[src/rtl/pc_fetch_unit.sv]
// Program-counter / fetch sequencer: stall, imem back-pressure, branch/JALR redirect,
// misaligned-target trap and a saturating accepted-fetch counter. Optional macro: PC_TRAP_VEC_EN.
module pc_fetch_unit #(
  parameter int                   PC_WIDTH     = 16,
  parameter logic [PC_WIDTH-1:0]  RESET_VECTOR = 'h0,
  parameter logic [PC_WIDTH-1:0]  TRAP_VECTOR  = 'h40,
  parameter int                   COUNT_WIDTH  = 16
) (
  input  logic                   clk,
  input  logic                   rst,
  input  logic                   stall,
  input  logic                   imem_ready,
  input  logic [1:0]             PCsrc,
  input  logic [PC_WIDTH-1:0]    PC_Target,
  output logic [PC_WIDTH-1:0]    PC,
  output logic [PC_WIDTH-1:0]    PC_plus4,
  output logic                   fetch_valid,
  output logic                   misalign,
  output logic [COUNT_WIDTH-1:0] fetch_count
);

  typedef enum logic [1:0] {BOOT, RUN, HOLD, TRAP} state_t;

  state_t                state;
  logic                  accept;
  logic                  redirect;
  logic                  tgt_misaligned;
  logic [PC_WIDTH-1:0]   target;

  assign PC_plus4 = PC + PC_WIDTH'(4);

  always_comb begin
    accept         = fetch_valid & imem_ready & ~stall;
    redirect       = fetch_valid & ((PCsrc == 2'b01) | (PCsrc == 2'b10));
    target         = (PCsrc == 2'b01) ? (PC + PC_Target) : {PC_Target[PC_WIDTH-1:1], 1'b0};
    tgt_misaligned = (target[1:0] != 2'b00);
  end

  // fetch_valid is only ever high in RUN/HOLD, so accept and redirect are inert in BOOT/TRAP.
  always_ff @(posedge clk) begin
    if (!rst) begin
      PC          <= RESET_VECTOR;
      state       <= BOOT;
      fetch_valid <= 1'b0;
      misalign    <= 1'b0;
      fetch_count <= '0;
    end else begin
`ifdef PC_TRAP_VEC_EN
      misalign <= 1'b0;
`endif
      if (accept && (fetch_count != {COUNT_WIDTH{1'b1}}))
        fetch_count <= fetch_count + 1'b1;
      case (state)
        BOOT: begin
          state       <= RUN;
          fetch_valid <= 1'b1;
        end
        RUN, HOLD: begin
          if (redirect && tgt_misaligned) begin
`ifdef PC_TRAP_VEC_EN
            PC          <= TRAP_VECTOR;
            state       <= RUN;
            misalign    <= 1'b1;
`else
            state       <= TRAP;
            fetch_valid <= 1'b0;
            misalign    <= 1'b1;
`endif
          end else if (redirect) begin
            PC    <= target;
            state <= RUN;
          end else if (accept) begin
            PC    <= PC_plus4;
            state <= RUN;
          end else begin
            state <= HOLD;
          end
        end
        default: begin
          // TRAP: frozen until reset.
          state <= TRAP;
        end
      endcase
    end
  end

endmodule
[config.mk]
export PLATFORM = ihp-sg13g2
export DESIGN_NAME = pc_fetch_unit
export DESIGN_NICKNAME = d
export VERILOG_FILES = /design/src/rtl/pc_fetch_unit.sv
export SDC_FILE = /design/constraint.sdc
export NUM_CORES = 1
export LEC_CHECK = 0
export BUFFER_PORTS_ARGS = -buffer_cell sg13g2_buf_4
export CAP_MARGIN = 25
export CELL_PAD_IN_SITES_DETAIL_PLACEMENT = 1
export CELL_PAD_IN_SITES_GLOBAL_PLACEMENT = 2
export CORE_ASPECT_RATIO = 1.5
export CORE_MARGIN = 20
export CORE_UTILIZATION = 31
export DETAILED_ROUTE_END_ITERATION = 10
export GPL_ROUTABILITY_DRIVEN = 0
export PLACE_DENSITY_LB_ADDON = 0.1
export SYNTH_ARGS = -nofsm -noshare
export SYNTH_HDL_FRONTEND = slang
export SYNTH_SLANG_ARGS = --single-unit
[constraint.sdc]
create_clock -name clk -period 2.5 [get_ports clk]
set_input_delay 0.75 -clock clk [delete_from_list [all_inputs] [get_ports clk]]
set_output_delay 0.75 -clock clk [all_outputs]
set_load 0.03 [all_outputs]
[ihp-sg13g2_excerpts/config.mk]
# Some lines of ihp-sg13g2/config.mk
# The design's config.mk overrides what is set with ?=.
export DONT_USE_CELLS += \
sg13g2_lgcp_1 \
sg13g2_sighold \
sg13g2_slgcp_1 \
sg13g2_dfrbp_2
export IO_PLACER_V ?= Metal2
export IO_PLACER_H ?= Metal3
export MIN_ROUTING_LAYER    ?= Metal2
export MAX_ROUTING_LAYER    ?= Metal5
[ihp-sg13g2_excerpts/tech.lef]
# Some lines of ihp-sg13g2/lef/sg13g2_tech.lef
LAYER Metal2
  TYPE ROUTING ;
  DIRECTION VERTICAL ;
  PITCH 0.48 ;
  WIDTH 0.20 ;
END Metal2
LAYER Metal3
  TYPE ROUTING ;
  DIRECTION HORIZONTAL ;
  PITCH 0.42 ;
  WIDTH 0.20 ;
END Metal3
LAYER Metal4
  TYPE ROUTING ;
  DIRECTION VERTICAL ;
  PITCH 0.48 ;
  WIDTH 0.20 ;
END Metal4
LAYER Metal5
  TYPE ROUTING ;
  DIRECTION HORIZONTAL ;
  PITCH 0.42 ;
  WIDTH 0.20 ;
END Metal5
# Some lines of ihp-sg13g2/lef/sg13g2_stdcell.lef
SITE CoreSite
  CLASS CORE ;
  SIZE 0.48 BY 3.78 ;
END CoreSite
[ihp-sg13g2_excerpts/setRC.tcl]
# Some lines of ihp-sg13g2/setRC.tcl
# kohm/um and pF/um, for estimates until the routed wires are extracted.
set_layer_rc -layer Metal2 -resistance 2.53519E-03 -capacitance 1.69121E-04
set_layer_rc -layer Metal3 -resistance 1.54329E-03 -capacitance 1.82832E-04
set_layer_rc -layer Metal4 -resistance 6.31424E-04 -capacitance 1.66454E-04
set_layer_rc -layer Metal5 -resistance 6.84051E-04 -capacitance 8.57431E-05
set_wire_rc -signal -resistance 2.07259E-03 -capacitance 1.73072E-04
set_wire_rc -clock -resistance 2.48603E-03 -capacitance 1.44812E-04
[ihp-sg13g2_excerpts/cells.lib]
/* Excerpt of the cell library that the flow read, with its values unchanged. It holds, for a
   selection of cell families, the type with the most total area after synthesis of the first run.
   It also covers part of the worst setup path after layout of the first run. Delay tables are given
   for some arcs of that path, cut to the rows and columns near its slews and loads. Where several
   tables fit an arc's edges, the slowest sets its delay; tables that set no delay on this path are
   left out. Everything else is left out. */
/* ihp-sg13g2/lib/sg13g2_stdcell_typ_1p20V_25C.lib */
library (sg13g2_stdcell_typ_1p20V_25C) {
  delay_model : table_lookup;
  capacitive_load_unit (1,pf);
  leakage_power_unit : "1pW";
  time_unit : "1ns";
  voltage_unit : "1V";
  nom_temperature : 25;
  nom_voltage : 1.2;
  operating_conditions (sg13g2_stdcell_typ_1p20V_25C) {
    process : 1;
    temperature : 25;
    voltage : 1.2;
  }
  lu_table_template (TIMING_DELAY_7x7ds1) {
    variable_1 : input_net_transition;
    variable_2 : total_output_net_capacitance;
  }
  cell (sg13g2_a21o_2) {
    area : 14.5152;
    pin (X) {
      direction : "output";
      function : "((A1*A2)+B1)";
      timing () {
        related_pin : "A2";
        timing_sense : positive_unate;
        timing_type : combinational;
        when : "!B1";
        cell_rise (TIMING_DELAY_7x7ds1) {
          index_1 ("0.0186, 0.0966, 0.174");
          index_2 ("0.001, 0.0468");
          values ( \
            "0.0900747, 0.167416", \
            "0.124156, 0.202096", \
            "0.149722, 0.229063" \
          );
        }
      }
    }
    pin (A1) {
      direction : "input";
      capacitance : 0.00289873;
    }
    pin (A2) {
      direction : "input";
      capacitance : 0.00289238;
    }
    pin (B1) {
      direction : "input";
      capacitance : 0.00274853;
    }
  }
  cell (sg13g2_buf_8) {
    area : 23.5872;
    pin (X) {
      direction : "output";
      function : "A";
      timing () {
        related_pin : "A";
        timing_sense : positive_unate;
        timing_type : combinational;
        cell_fall (TIMING_DELAY_7x7ds1) {
          index_1 ("0.0186, 0.0966");
          index_2 ("0.001, 0.1872");
          values ( \
            "0.0630408, 0.128584", \
            "0.100198, 0.166951" \
          );
        }
      }
    }
    pin (A) {
      direction : "input";
      capacitance : 0.00856578;
    }
  }
  cell (sg13g2_dfrbpq_1) {
    area : 48.9888;
    cell_leakage_power : 510.516;
    pin (Q) {
      direction : "output";
      function : "IQ";
    }
    pin (CLK) {
      direction : "input";
      capacitance : 0.00276968;
    }
    pin (D) {
      direction : "input";
      capacitance : 0.00141962;
    }
    pin (RESET_B) {
      direction : "input";
      capacitance : 0.00508666;
    }
    ff (IQ,IQN) {
      clear : "RESET_B'";
      clocked_on : "CLK";
      next_state : "D";
    }
  }
  cell (sg13g2_nand2_1) {
    area : 7.2576;
    cell_leakage_power : 81.2456;
    pin (Y) {
      direction : "output";
      function : "!(A*B)";
    }
    pin (A) {
      direction : "input";
      capacitance : 0.00288593;
    }
    pin (B) {
      direction : "input";
      capacitance : 0.00297812;
    }
  }
  cell (sg13g2_nand4_1) {
    area : 10.8864;
    pin (Y) {
      direction : "output";
      function : "!(A*B*C*D)";
      timing () {
        related_pin : "B";
        timing_sense : negative_unate;
        timing_type : combinational;
        cell_rise (TIMING_DELAY_7x7ds1) {
          index_1 ("0.0186, 0.0966, 0.174");
          index_2 ("0.001, 0.0234");
          values ( \
            "0.0312434, 0.0946567", \
            "0.059887, 0.138172", \
            "0.0758231, 0.173476" \
          );
        }
      }
    }
    pin (A) {
      direction : "input";
      capacitance : 0.00287103;
    }
    pin (B) {
      direction : "input";
      capacitance : 0.00301034;
    }
    pin (C) {
      direction : "input";
      capacitance : 0.00302907;
    }
    pin (D) {
      direction : "input";
      capacitance : 0.00299934;
    }
  }
  cell (sg13g2_nor2_1) {
    area : 7.2576;
    cell_leakage_power : 82.9235;
    pin (Y) {
      direction : "output";
      function : "!(A+B)";
    }
    pin (A) {
      direction : "input";
      capacitance : 0.00304068;
    }
    pin (B) {
      direction : "input";
      capacitance : 0.00291906;
    }
  }
  cell (sg13g2_o21ai_1) {
    area : 9.072;
    pin (Y) {
      direction : "output";
      function : "!((A1+A2)*B1)";
      timing () {
        related_pin : "A2";
        timing_sense : negative_unate;
        timing_type : combinational;
        cell_fall (TIMING_DELAY_7x7ds1) {
          index_1 ("0.0186, 0.0966");
          index_2 ("0.001, 0.0234");
          values ( \
            "0.0393224, 0.133673", \
            "0.0625656, 0.168741" \
          );
        }
      }
    }
    pin (A1) {
      direction : "input";
      capacitance : 0.00337155;
    }
    pin (A2) {
      direction : "input";
      capacitance : 0.0033406;
    }
    pin (B1) {
      direction : "input";
      capacitance : 0.00320963;
    }
  }
  cell (sg13g2_or4_1) {
    area : 14.5152;
    pin (X) {
      direction : "output";
      function : "(A+B+C+D)";
      timing () {
        related_pin : "A";
        timing_sense : positive_unate;
        timing_type : combinational;
        cell_fall (TIMING_DELAY_7x7ds1) {
          index_1 ("0.0186, 0.0966, 0.174");
          index_2 ("0.001, 0.0234");
          values ( \
            "0.186325, 0.273292", \
            "0.21251, 0.299456", \
            "0.231399, 0.318971" \
          );
        }
      }
    }
    pin (A) {
      direction : "input";
      capacitance : 0.00258785;
    }
    pin (B) {
      direction : "input";
      capacitance : 0.00249715;
    }
    pin (C) {
      direction : "input";
      capacitance : 0.00246439;
    }
    pin (D) {
      direction : "input";
      capacitance : 0.00238229;
    }
  }
  cell (sg13g2_xnor2_1) {
    area : 14.5152;
    cell_leakage_power : 194.767;
    pin (Y) {
      direction : "output";
      function : "!(A^B)";
    }
    pin (A) {
      direction : "input";
      capacitance : 0.00562179;
    }
    pin (B) {
      direction : "input";
      capacitance : 0.00508831;
    }
  }
}
* Use of the excerpt's cells after synthesis of the first run
Cells by type:
- dfrbpq_1 | number 36, total area 1763.6 um^2
- xnor2_1 | number 39, total area 566.1 um^2
- nand2_1 | number 44, total area 319.3 um^2
- nor2_1 | number 42, total area 304.8 um^2
- o21ai_1 | number 27, total area 244.9 um^2
- nand4_1 | number 5, total area 54.4 um^2
- buf_8 | number 1, total area 23.6 um^2
- a21o_2 | number 1, total area 14.5 um^2
- or4_1 | number 1, total area 14.5 um^2
- other types (26) | number 222, total area 2196.8 um^2
- total | number 418, total area 5502.6 um^2

* Slew, load and delay along the final worst setup path of the first run
Loads are pin plus wire capacitance. Wire resistance can move a delay away from a plain table lookup.
Start of the path: kind input port to flip-flop, input arrival 0.7500 ns
Arc by arc:
- buf_8 | timing arc A->X, edge in and out fall->fall, input wire delay 0.0001 ns, input transition 0.0003 ns, fanout 3, load capacitance 0.0092 pF, arc delay 0.0572 ns
- a22oi_1 | timing arc A2->Y, edge in and out fall->rise, input wire delay 0.0001 ns, input transition 0.0184 ns, fanout 3, load capacitance 0.0126 pF, arc delay 0.1287 ns
- a221oi_1 | timing arc C1->Y, edge in and out rise->fall, input wire delay 0.0002 ns, input transition 0.1384 ns, fanout 1, load capacitance 0.0053 pF, arc delay 0.0737 ns
- or4_1 | timing arc A->X, edge in and out fall->fall, input wire delay 0.0000 ns, input transition 0.0848 ns, fanout 2, load capacitance 0.0088 pF, arc delay 0.2389 ns
- a221oi_1 | timing arc A2->Y, edge in and out fall->rise, input wire delay 0.0001 ns, input transition 0.0589 ns, fanout 1, load capacitance 0.0067 pF, arc delay 0.1848 ns
- buf_2 | timing arc A->X, edge in and out rise->rise, input wire delay 0.0001 ns, input transition 0.1484 ns, fanout 3, load capacitance 0.0104 pF, arc delay 0.1244 ns
- a21o_2 | timing arc A2->X, edge in and out rise->rise, input wire delay 0.0001 ns, input transition 0.0373 ns, fanout 3, load capacitance 0.0136 pF, arc delay 0.1195 ns
- a221oi_1 | timing arc B1->Y, edge in and out rise->fall, input wire delay 0.0001 ns, input transition 0.0438 ns, fanout 1, load capacitance 0.0067 pF, arc delay 0.0808 ns
- nor4_2 | timing arc A->Y, edge in and out fall->rise, input wire delay 0.0001 ns, input transition 0.0943 ns, fanout 2, load capacitance 0.0114 pF, arc delay 0.1986 ns
- buf_2 | timing arc A->X, edge in and out rise->rise, input wire delay 0.0001 ns, input transition 0.1576 ns, fanout 3, load capacitance 0.0140 pF, arc delay 0.1331 ns
- o21ai_1 | timing arc A2->Y, edge in and out rise->fall, input wire delay 0.0001 ns, input transition 0.0439 ns, fanout 1, load capacitance 0.0036 pF, arc delay 0.0583 ns
- nand4_1 | timing arc B->Y, edge in and out fall->rise, input wire delay 0.0000 ns, input transition 0.0428 ns, fanout 1, load capacitance 0.0040 pF, arc delay 0.0494 ns
- nand4_1 | timing arc B->Y, edge in and out rise->fall, input wire delay 0.0000 ns, input transition 0.0483 ns, fanout 1, load capacitance 0.0035 pF, arc delay 0.1015 ns
- a221oi_1 | timing arc B2->Y, edge in and out fall->rise, input wire delay 0.0000 ns, input transition 0.1018 ns, fanout 1, load capacitance 0.0025 pF, arc delay 0.1508 ns
End of the path: arrival 2.4510 ns, required time 2.5361 ns, path slack 0.0851 ns

==> results.yml, run 1 <==
timing:
  setup_violations: 0
  fin_worst_skew_ns: 0.004556
  slew-limit-headroom: 0.8905
  finalHoldViolations: 0
  maxSlewViolCount: 0
  tightest_slew_ns: 0.2745
  fin_tns_setup_ns: 0
  fmax_ghz: 0.4141
  post-route-period-util: 0.9659
  rsz0062_at_grt: "true"
  layout_min_cycle_time_ns: 2.415
  drv_fanout: 0
  worst_slack_ns: 0.08514
synthesis:
  synth.area.top_cells: "dfrbpq_1, xnor2_1, nand2_1"
  ys_top_cells_by_count: "nand2_1, nor2_1, xnor2_1, dfrbpq_1, buf_1"
  syn_inst: 418
  yosysSeqAreaShare: 0.3205
  ys.flop_type: "dfrbpq_1"
  synth_top_area_share: 0.3205
  yosysUniqueCellTypes: 35
  yosysTopAreaCell: "dfrbpq_1"
  synth.most_common_cell: "nand2_1"
  ys_seq_elements: 36
  avgSynthCellArea_um2: 13.17
  synth_warnings: 1
  mappedNetlistArea_um2: 5503
floorplan:
  core_um2: 17220
  die_w_um: 148.8
  rows: 42
  dieArea_um2: 30230
  initial_core_util: 0.3195
  die_y_um: 203.2
  taps: 0
  ios: 72
hold_path:
  hold_path_class: "flip-flop to flip-flop"
  worstHoldStart: "misalign$_SDFFE_PN0P_"
  hold_depth: 2
layout:
  area_growth_pct: 32.41
  layout-drive-gt1-share: 0.1766
  antenna_cells: 0
  multi_input_area_um2: 3297
  regArea_um2: 1771
  final_cell_area_um2: 7287
  post-route-util: 0.4231
  nets: 592
  fill_cells: 1286
  layout.cells.non_filler: 572
setup_path:
  end_kind: "flip-flop"
  start_kind: "input port"
  cp_common_cell: "a221oi_1"
  slowest_stage: "or4_1"
  r2r_cells: 14
  cp.depth: 14
  timing.critical_path.buf_inv: 3
  cp_cell_sequence: "buf_8, a22oi_1, a221oi_1, or4_1, a221oi_1, buf_2, a21o_2, a221oi_1, nor4_2, buf_2, o21ai_1, nand4_1, nand4_1, a221oi_1"
  critPathRequiredTime_ns: 2.54
  cp_top_family: "compound AO/OA/AOI/OAI gates"
  crit_path_max_fanout: 3
  startpoint: "PC_Target[1]"
  critPathMaxStageDelay_ns: 0.24
  critPathKind: "input port to flip-flop"
  r2r_start: "PC[3]$_SDFFE_PN0P_"
  cp.arrival_ns: 2.45
power_and_ir_drop:
  power_frac_seq: 0.536
  switching_share: 0.2274
  cellPowerDensity_nw_per_um2: 211.8
  p_switching_uw: 351.0
  vdd_drop_max_mv: 2.226
  leakage_uw: 0.6051
  power.internal_uw: 1192
  clkPwrFrac: 0.289
  p_comb_frac: 0.175
grt:
  grt_max_degree: 9
  gr-total-overflow: 0
  grt_pass1_vias: 3415
  grtUsageTotal: 0.06624
  antenna_found_initial: 0
  grt_pass1_wl_um: 22560
route:
  viasPerCell: 5.621
  wire_per_inst_um: 25.06
  dr.pass1.iters: 4
  wl_um: 14330
  antenna_left: 0
  drtIter0Drc: 122
  vias: 3215
  route.detailed.drc: 0
cts:
  cts_tree: "built"
  clock_latency_ns: 0.18
  cts_root_buf: "buf_8"
  ctsHtreeMaxLevel: 3
  cts_sinks: 36
  cts_hold_buf: 0
  clk_pin_slew_worst_paths_ns: 0.03
  cts_max_path_buffers: 2
  cts_buffers: 9
placement:
  placed_cells: 553
  hpwlAfterDp_um: 11880
  place_area_um2: 6980
  place_ws_ns: -0.1346
  portBuffers: 71
status:
  status: "completed"
flow_run:
  cap_violations: 0
-- flip-flops by register name (all words and copies together), names as in the netlist --
signal and count:
PC 16, fetch_count 16, state 2, fetch_valid 1, misalign 1
-- metal layers --
| metal | wire length (um) | track usage | up-vias |
|---|---|---|---|
| Metal4 | 261 | 0 | 0 |
| Metal5 | 0 | 0 | - |
| Metal1 | - | - | 1724 |
| Metal3 | 6136 | 0.1026 | 32 |
| Metal2 | 7937 | 0.1694 | 1459 |
-- metrics by stage --
stage	total power, uW	hold WS (ns)
2_1_floorplan	989.5	0.3091
3_3_place_gp	1102	0.2972
3_5_place_dp	1104	0.3022
4_1_cts	1560	0.3095
5_1_grt	1616	0.3235
6_report	1543	0.2995
-- power by group through the flow --
stage	combinational, uW	sequential (uW)	clock [uW]
5_1_grt	302	830	485
3_5_place_dp	270	834	0
3_3_place_gp	269	833	0
6_report	271	827	446
2_1_floorplan	151	839	0
4_1_cts	272	827	462
-- worst paths after layout --
path                           endpoint  slack (ns)
hold reg to reg   misalign$_SDFFE_PN0P_        0.30
setup reg to reg    PC[15]$_SDFFE_PN0P_        0.35
hold / removal    misalign$_SDFFE_PN0P_        0.30
setup / recovery    PC[15]$_SDFFE_PN0P_        0.09
-- logic make-up (layout without fill, tap and decap cells) --
logic type	Yosys count	after routing	synth area share
other cells	1	36	0.001319
simple gates	190	190	0.3109
flops	36	36	0.3205
mux	3	3	0.009892
xor+xnor	44	44	0.1161
compound gates	83	83	0.1602
buf+inv	61	180	0.08111
-- worst reg2reg max path, stage delays in order (launching register included) --
cell	delay, ns
dfrbpq_2	0.18
buf_1	0.18
nand2_1	0.17
a221oi_1	0.19
or4_1	0.14
a221oi_1	0.09
buf_2	0.11
a21o_2	0.15
a221oi_1	0.15
nor4_2	0.09
a21oi_2	0.12
buf_1	0.10
a221oi_1	0.04
or3_1	0.16
a221oi_1	0.14
-- cell usage in the layout (no fill, tap or decap), types with 3 or more instances in the layout --
| master | Yosys | layout |
|---|---|---|
| buf_4 | 2 | 72 |
| buf_1 | 30 | 67 |
| nand2_1 | 44 | 44 |
| nor2_1 | 42 | 41 |
| xnor2_1 | 39 | 39 |
| tiehi | 1 | 36 |
| dfrbpq_1 | 36 | 32 |
| o21ai_1 | 27 | 27 |
| inv_1 | 21 | 24 |
| a21oi_1 | 22 | 22 |
| nand3_1 | 20 | 20 |
| and2_1 | 18 | 17 |
| nor3_1 | 14 | 14 |
| a221oi_1 | 13 | 13 |
| a22oi_1 | 12 | 12 |
| buf_8 | 1 | 10 |
| nand3b_1 | 7 | 7 |
| a21o_1 | 7 | 7 |
| and4_1 | 6 | 6 |
| nor2b_1 | 6 | 6 |
| or3_1 | 6 | 6 |
| xor2_1 | 5 | 5 |
| nand2b_1 | 6 | 5 |
| nand4_1 | 5 | 5 |
| buf_2 | 6 | 5 |
| dfrbpq_2 | 0 | 4 |
| and3_1 | 4 | 4 |
| or2_1 | 4 | 4 |
| nor4_1 | 4 | 4 |
| mux2_1 | 3 | 3 |
-- cell type report --
cell class,instances,share of cell area
tie,36,0.03586
clock inverter,4,0.002988
clock buffer,9,0.02913
inverter,22,0.01693
multi-input combinational,320,0.4524
timing repair buffer,145,0.2196
sequential,36,0.2430
-- repair_timing --
item                       4_1_cts  5_1_grt
resized for setup                0        6
setup endpoints to repair        1        6
setup buffers                    2        4
pin swaps                        2       10
(Power assumes the default switching activity.)
==> run 2, diff against run 1 <==
--- a/config.mk
+++ b/config.mk
@@ -15,6 +15,8 @@
 export DETAILED_ROUTE_END_ITERATION = 10
 export GPL_ROUTABILITY_DRIVEN = 0
 export PLACE_DENSITY_LB_ADDON = 0.1
+export RECOVER_POWER = 100
+export SETUP_SLACK_MARGIN = 0.15
 export SYNTH_ARGS = -nofsm -noshare
 export SYNTH_HDL_FRONTEND = slang
 export SYNTH_SLANG_ARGS = --single-unit
==> results.yml, run 2 (synthesis results as in run 1) <==
cts:
  ctsHtreeMaxLevel: 3
  cts_buffers: 9
  clock_latency_ns: 0.18
  cts_max_path_buffers: 2
  cts_root_buf: "buf_8"
  clk_pin_slew_worst_paths_ns: 0.03
  cts_sinks: 36
  cts_tree: "built"
timing:
  holdWs_ns: 0.2834
  setup_violations: 0
  post-route-period-util: 0.9518
  layout_min_cycle_time_ns: 2.380
  tightest_slew_ns: 0.2492
  rsz0062_at_grt: "true"
  fin_worst_skew_ns: 0.004473
  drv_fanout: 0
  fmax_ghz: 0.4202
  finalHoldViolations: 0
  maxSlewViolCount: 0
  slew-limit-headroom: 0.9006
route:
  vias: 3192
  wl_metal4_um: 383
  dr.pass1.iters: 4
  antenna_left: 0
  drtIter0Drc: 133
  wl_um: 14680
  wl_metal3_um: 6238
  routedLengthmetal2_um: 8053
  wire_per_inst_um: 25.39
  viasPerCell: 5.522
  route.detailed.drc: 0
setup_path:
  r2r_start: "PC[4]$_SDFFE_PN0P_"
  crit_end: "PC[15]$_SDFFE_PN0P_"
  end_kind: "flip-flop"
  cp.arrival_ns: 2.41
  timing.rr.end: "PC[15]$_SDFFE_PN0P_"
  r2r_cells: 20
  startpoint: "PC[4]$_SDFFE_PN0P_"
  start_kind: "flip-flop"
  critPathRequiredTime_ns: 2.53
  crit_path_max_fanout: 2
  rrSetupSlack_ns: 0.12
  critPathKind: "flip-flop to flip-flop"
layout:
  antenna_cells: 0
  largestRegisters: "PC x16, fetch_count x16, state x2"
  final_cell_mix: "buf_1, buf_4, nand2_1, nor2_1, xnor2_1"
  nets: 595
  layout.cells.non_filler: 578
  final_common_cell: "buf_1"
  area_growth_pct: 32.87
  layout-drive-gt1-share: 0.1696
  post-route-util: 0.4246
grt:
  grtUsageTotal: 0.06720
  grt_max_degree: 9
  grt_pass1_wl_um: 22660
  antenna_found_initial: 0
  gr-total-overflow: 0
  grt_pass1_vias: 3355
status:
  status: "completed"
floorplan:
  initial_core_util: 0.3195
  core_um2: 17220
  dieArea_um2: 30230
  taps: 0
  ios: 72
  rows: 42
  die_y_um: 203.2
  die_w_um: 148.8
power_and_ir_drop:
  leakage_uw: 0.6012
  power_uw: 1575
  vdd_drop_max_mv: 2.266
  cellPowerDensity_nw_per_um2: 215.5
hold_path:
  hold_path_class: "flip-flop to flip-flop"
flow_run:
  cap_violations: 0
placement:
  hpwlAfterDp_um: 11870
  placed_cells: 542
  portBuffers: 71
## run 2: changes by cell type in the layout (fill, tap and decap cells not counted), sizes merged
cell,previous run,this run
buf,154,160
## run 2: worst min path at each step
stage                               start                     to  slack, ns  cells past startpoint
floorplan             state[0]$_SDFF_PN0_    state[1]$_SDFF_PN0_       0.31                      2
detailed placement  misalign$_SDFFE_PN0P_  misalign$_SDFFE_PN0P_       0.28                      2
global route        misalign$_SDFFE_PN0P_  misalign$_SDFFE_PN0P_       0.31                      2
global placement    misalign$_SDFFE_PN0P_  misalign$_SDFFE_PN0P_       0.29                      2
CTS                 misalign$_SDFFE_PN0P_  misalign$_SDFFE_PN0P_       0.29                      2
finish              misalign$_SDFFE_PN0P_  misalign$_SDFFE_PN0P_       0.28                      2
## run 2: critical path, cell delays in order (launching register included)
cell and delay (ns):
dfrbpq_2 0.18, and4_1 0.19, and2_1 0.11, nand3_1 0.15, nor2_2 0.13, and4_1 0.18
and2_2 0.13, nand2_2 0.06, xnor2_1 0.12, buf_1 0.10, buf_1 0.07, buf_1 0.07
buf_1 0.06, buf_1 0.07, buf_2 0.07, buf_2 0.07, buf_2 0.06, buf_2 0.06
a21o_1 0.10, nand4_1 0.11, a221oi_1 0.16
## run 2: metrics by stage
stage | setup TNS [ns] | setup WS, ns | instance area [um2]
after floorplan | -0.03545 | -0.03545 | 5810
after detailed placement | -0.1739 | -0.08430 | 6891
final | 0 | 0.1204 | 7312
after CTS | 0 | 0.1246 | 7278
after global placement | -0.1351 | -0.07818 | 6891
after global routing | -0.1436 | -0.09903 | 7312
## run 2: what timing repair did
item / CTS / global route
setup endpoints to repair: 7 / 12
pin swaps: 7 / 9
resized for setup: 7 / 13
setup buffers: 15 / 5
hold buffers: 0 / 0
## run 2: final cells by class
cell class | instances | area (um2)
Timing Repair Buffer | 148 | 1577
Clock buffer | 12 | 234.1
Sequential cell | 36 | 1771
Clock inverter | 4 | 21.77
Multi-Input combinational cell | 320 | 3326
Fill cell | 1302 | 9910
Tie cell | 36 | 261.3
Inverter | 22 | 121.6
## run 2: power breakdown
part           switching (uW)  internal [uW]  total, uW
sequential               15.7            809        825
clock                     182            283        465
combinational             165            121        286
## run 2: per-layer routing
metal   GRT usage  share of wire  up-vias
Metal4   0.001803          0.026        0
Metal2     0.1736           0.55     1415
Metal1          -              -     1732
Metal3     0.1013           0.43       45
Metal5          0              0        -
==> run 3, diff against run 2 <==
==> constraint.sdc (replaced) <==
create_clock -name clk -period 2.5 [get_ports clk]
set_input_delay 0.125 -clock clk [delete_from_list [all_inputs] [get_ports clk]]
set_output_delay 0.125 -clock clk [all_outputs]
set_load 0.03 [all_outputs]
==> results.yml, run 3 (synthesis results as in run 1) <==
status:
  status: "completed"
route:
  drtIter0Drc: 147
  vias: 3118
  dr.pass1.iters: 4
  viasPerCell: 5.806
  wl_um: 14490
  antenna_left: 0
  wire_per_inst_um: 26.99
  route.detailed.drc: 0
layout:
  layout-drive-gt1-share: 0.07263
  final_cell_area_um2: 6630
  final_cell_mix: "buf_1, nand2_1, nor2_1, xnor2_1, tiehi"
  layout.cells.non_filler: 537
  largestRegisters: "PC x16, fetch_count x16, state x2"
  post-route-util: 0.3850
  nets: 555
  area_growth_pct: 20.47
  final_common_cell: "buf_1"
  antenna_cells: 0
  fill_cells: 1319
cts:
  cts_hold_buf: 0
  cts_tree: "built"
  cts_max_path_buffers: 2
  clk_pin_slew_worst_paths_ns: 0.03
  clock_latency_ns: 0.18
  postCtsSetupRepairBufs: 0
  ctsHtreeMaxLevel: 3
  post_cts_resized: 0
  cts_sinks: 36
  cts_root_buf: "buf_8"
  cts_buffers: 9
floorplan:
  ios: 72
  initial_core_util: 0.3195
  core_um2: 17220
  die_y_um: 203.2
  dieArea_um2: 30230
  rows: 42
  die_w_um: 148.8
  taps: 0
placement:
  place_area_um2: 6711
  portBuffers: 71
  placed_cells: 518
  hpwlAfterDp_um: 11680
grt:
  grt_pass1_wl_um: 22220
  gr-total-overflow: 0
  antenna_found_initial: 0
  grt_pass1_vias: 3266
  grtUsageTotal: 0.06591
  grt_max_degree: 9
setup_path:
  cp_common_cell: "a221oi_1"
  critPathMaxStageDelay_ns: 0.27
  critPathRequiredTime_ns: 2.56
  start_kind: "flip-flop"
  critPathKind: "flip-flop to flip-flop"
  crit_path_max_fanout: 6
  cp.arrival_ns: 2.26
  r2r_start: "PC[1]$_SDFFE_PN0P_"
  slowest_stage: "or4_1"
  end_kind: "flip-flop"
  startpoint: "PC[1]$_SDFFE_PN0P_"
  cp_cell_sequence: "a22oi_1, a221oi_1, or4_1, a221oi_1, buf_1, a21o_2, a221oi_1, nor4_2, a21oi_1, xnor2_1, and4_1, or3_1"
power_and_ir_drop:
  leakage_uw: 0.6340
  p_switching_uw: 349.3
  clkPwrFrac: 0.301
  power.internal_uw: 1174
  cellPowerDensity_nw_per_um2: 229.9
  switching_share: 0.2292
  p_comb_frac: 0.157
  vdd_drop_max_mv: 2.398
  power_frac_seq: 0.542
timing:
  fmax_ghz: 0.4545
  tightest_slew_ns: 0.3784
  setup_violations: 0
  post-route-period-util: 0.8801
  finalHoldViolations: 0
  fin_worst_skew_ns: 0.004396
  drv_fanout: 0
  layout_min_cycle_time_ns: 2.200
  slew-limit-headroom: 0.8491
  fin_tns_setup_ns: 0
  maxSlewViolCount: 0
  rsz0062_at_grt: "false"
hold_path:
  worstHoldStart: "rst"
  hold_path_class: "input port to flip-flop"
flow_run:
  cap_violations: 0
[run 3: changes by cell type in the layout (fill, tap and decap cells not counted), moves of 2 or more]
| cell | before | now |
|---|---|---|
| buf_1 | 80 | 87 |
| buf_2 | 9 | 0 |
| buf_4 | 58 | 23 |
| buf_8 | 13 | 9 |
| dfrbpq_1 | 32 | 34 |
| dfrbpq_2 | 4 | 2 |
| nor2_1 | 40 | 42 |
| nor2_2 | 3 | 1 |
[run 3: final cells by class]
cell class	count	area (um2)	area share
multi-input cells	320	3280	0.4948
clock buffers	11	226.8	0.03421
inverters	22	121.6	0.01834
flip-flops and latches	36	1767	0.2666
repair buffers	108	950.7	0.1434
tie cells	36	261.3	0.03941
clock inverters	4	21.77	0.003284
[run 3: worst paths after layout]
| kind | endpoint | slack (ns) | depth (start not counted) |
|---|---|---|---|
| worst max register to register | PC[13]$_SDFFE_PN0P_ | 0.30 | 12 |
| worst max-delay path | PC[13]$_SDFFE_PN0P_ | 0.30 | 12 |
| worst min register to register | misalign$_SDFFE_PN0P_ | 0.28 | 2 |
| worst min-delay path | state[0]$_SDFF_PN0_ | 0.12 | 2 |
[run 3: per-layer routing]
layer   global-route usage  part of all wire  wire, um
Metal5                   0                 0         0
Metal4                   0             0.012       170
Metal3             0.09315              0.39      5632
Metal2              0.1799              0.60      8688
[run 3: metrics by stage]
stage | worst slack, ns | total power (uW) | hold WS (ns)
after CTS | 0.2156 | 1560 | 0.1081
after floorplan | 0.1711 | 989.5 | 0.2499
after global routing | 0.09451 | 1592 | 0.1090
final | 0.2997 | 1524 | 0.1197
after detailed placement | 0.2206 | 1092 | 0.2818
after global placement | 0.2831 | 1091 | 0.2787
[run 3: worst max-delay path: cells and delay by family (launching register included)]
kind | cells | cell delay, ns
flops | 1 | 0.21
simple gates | 4 | 0.74
buf+inv | 1 | 0.13
xor+xnor | 1 | 0.16
compound gates | 6 | 0.85
[run 3: power groups by stage]
stage / logic, uW / registers [uW] / clock network (uW)
CTS: 259 / 827 / 473
finish: 240 / 826 / 458
global route: 266 / 829 / 496
global placement: 257 / 834 / 0
detailed placement: 258 / 835 / 0
floorplan: 151 / 839 / 0
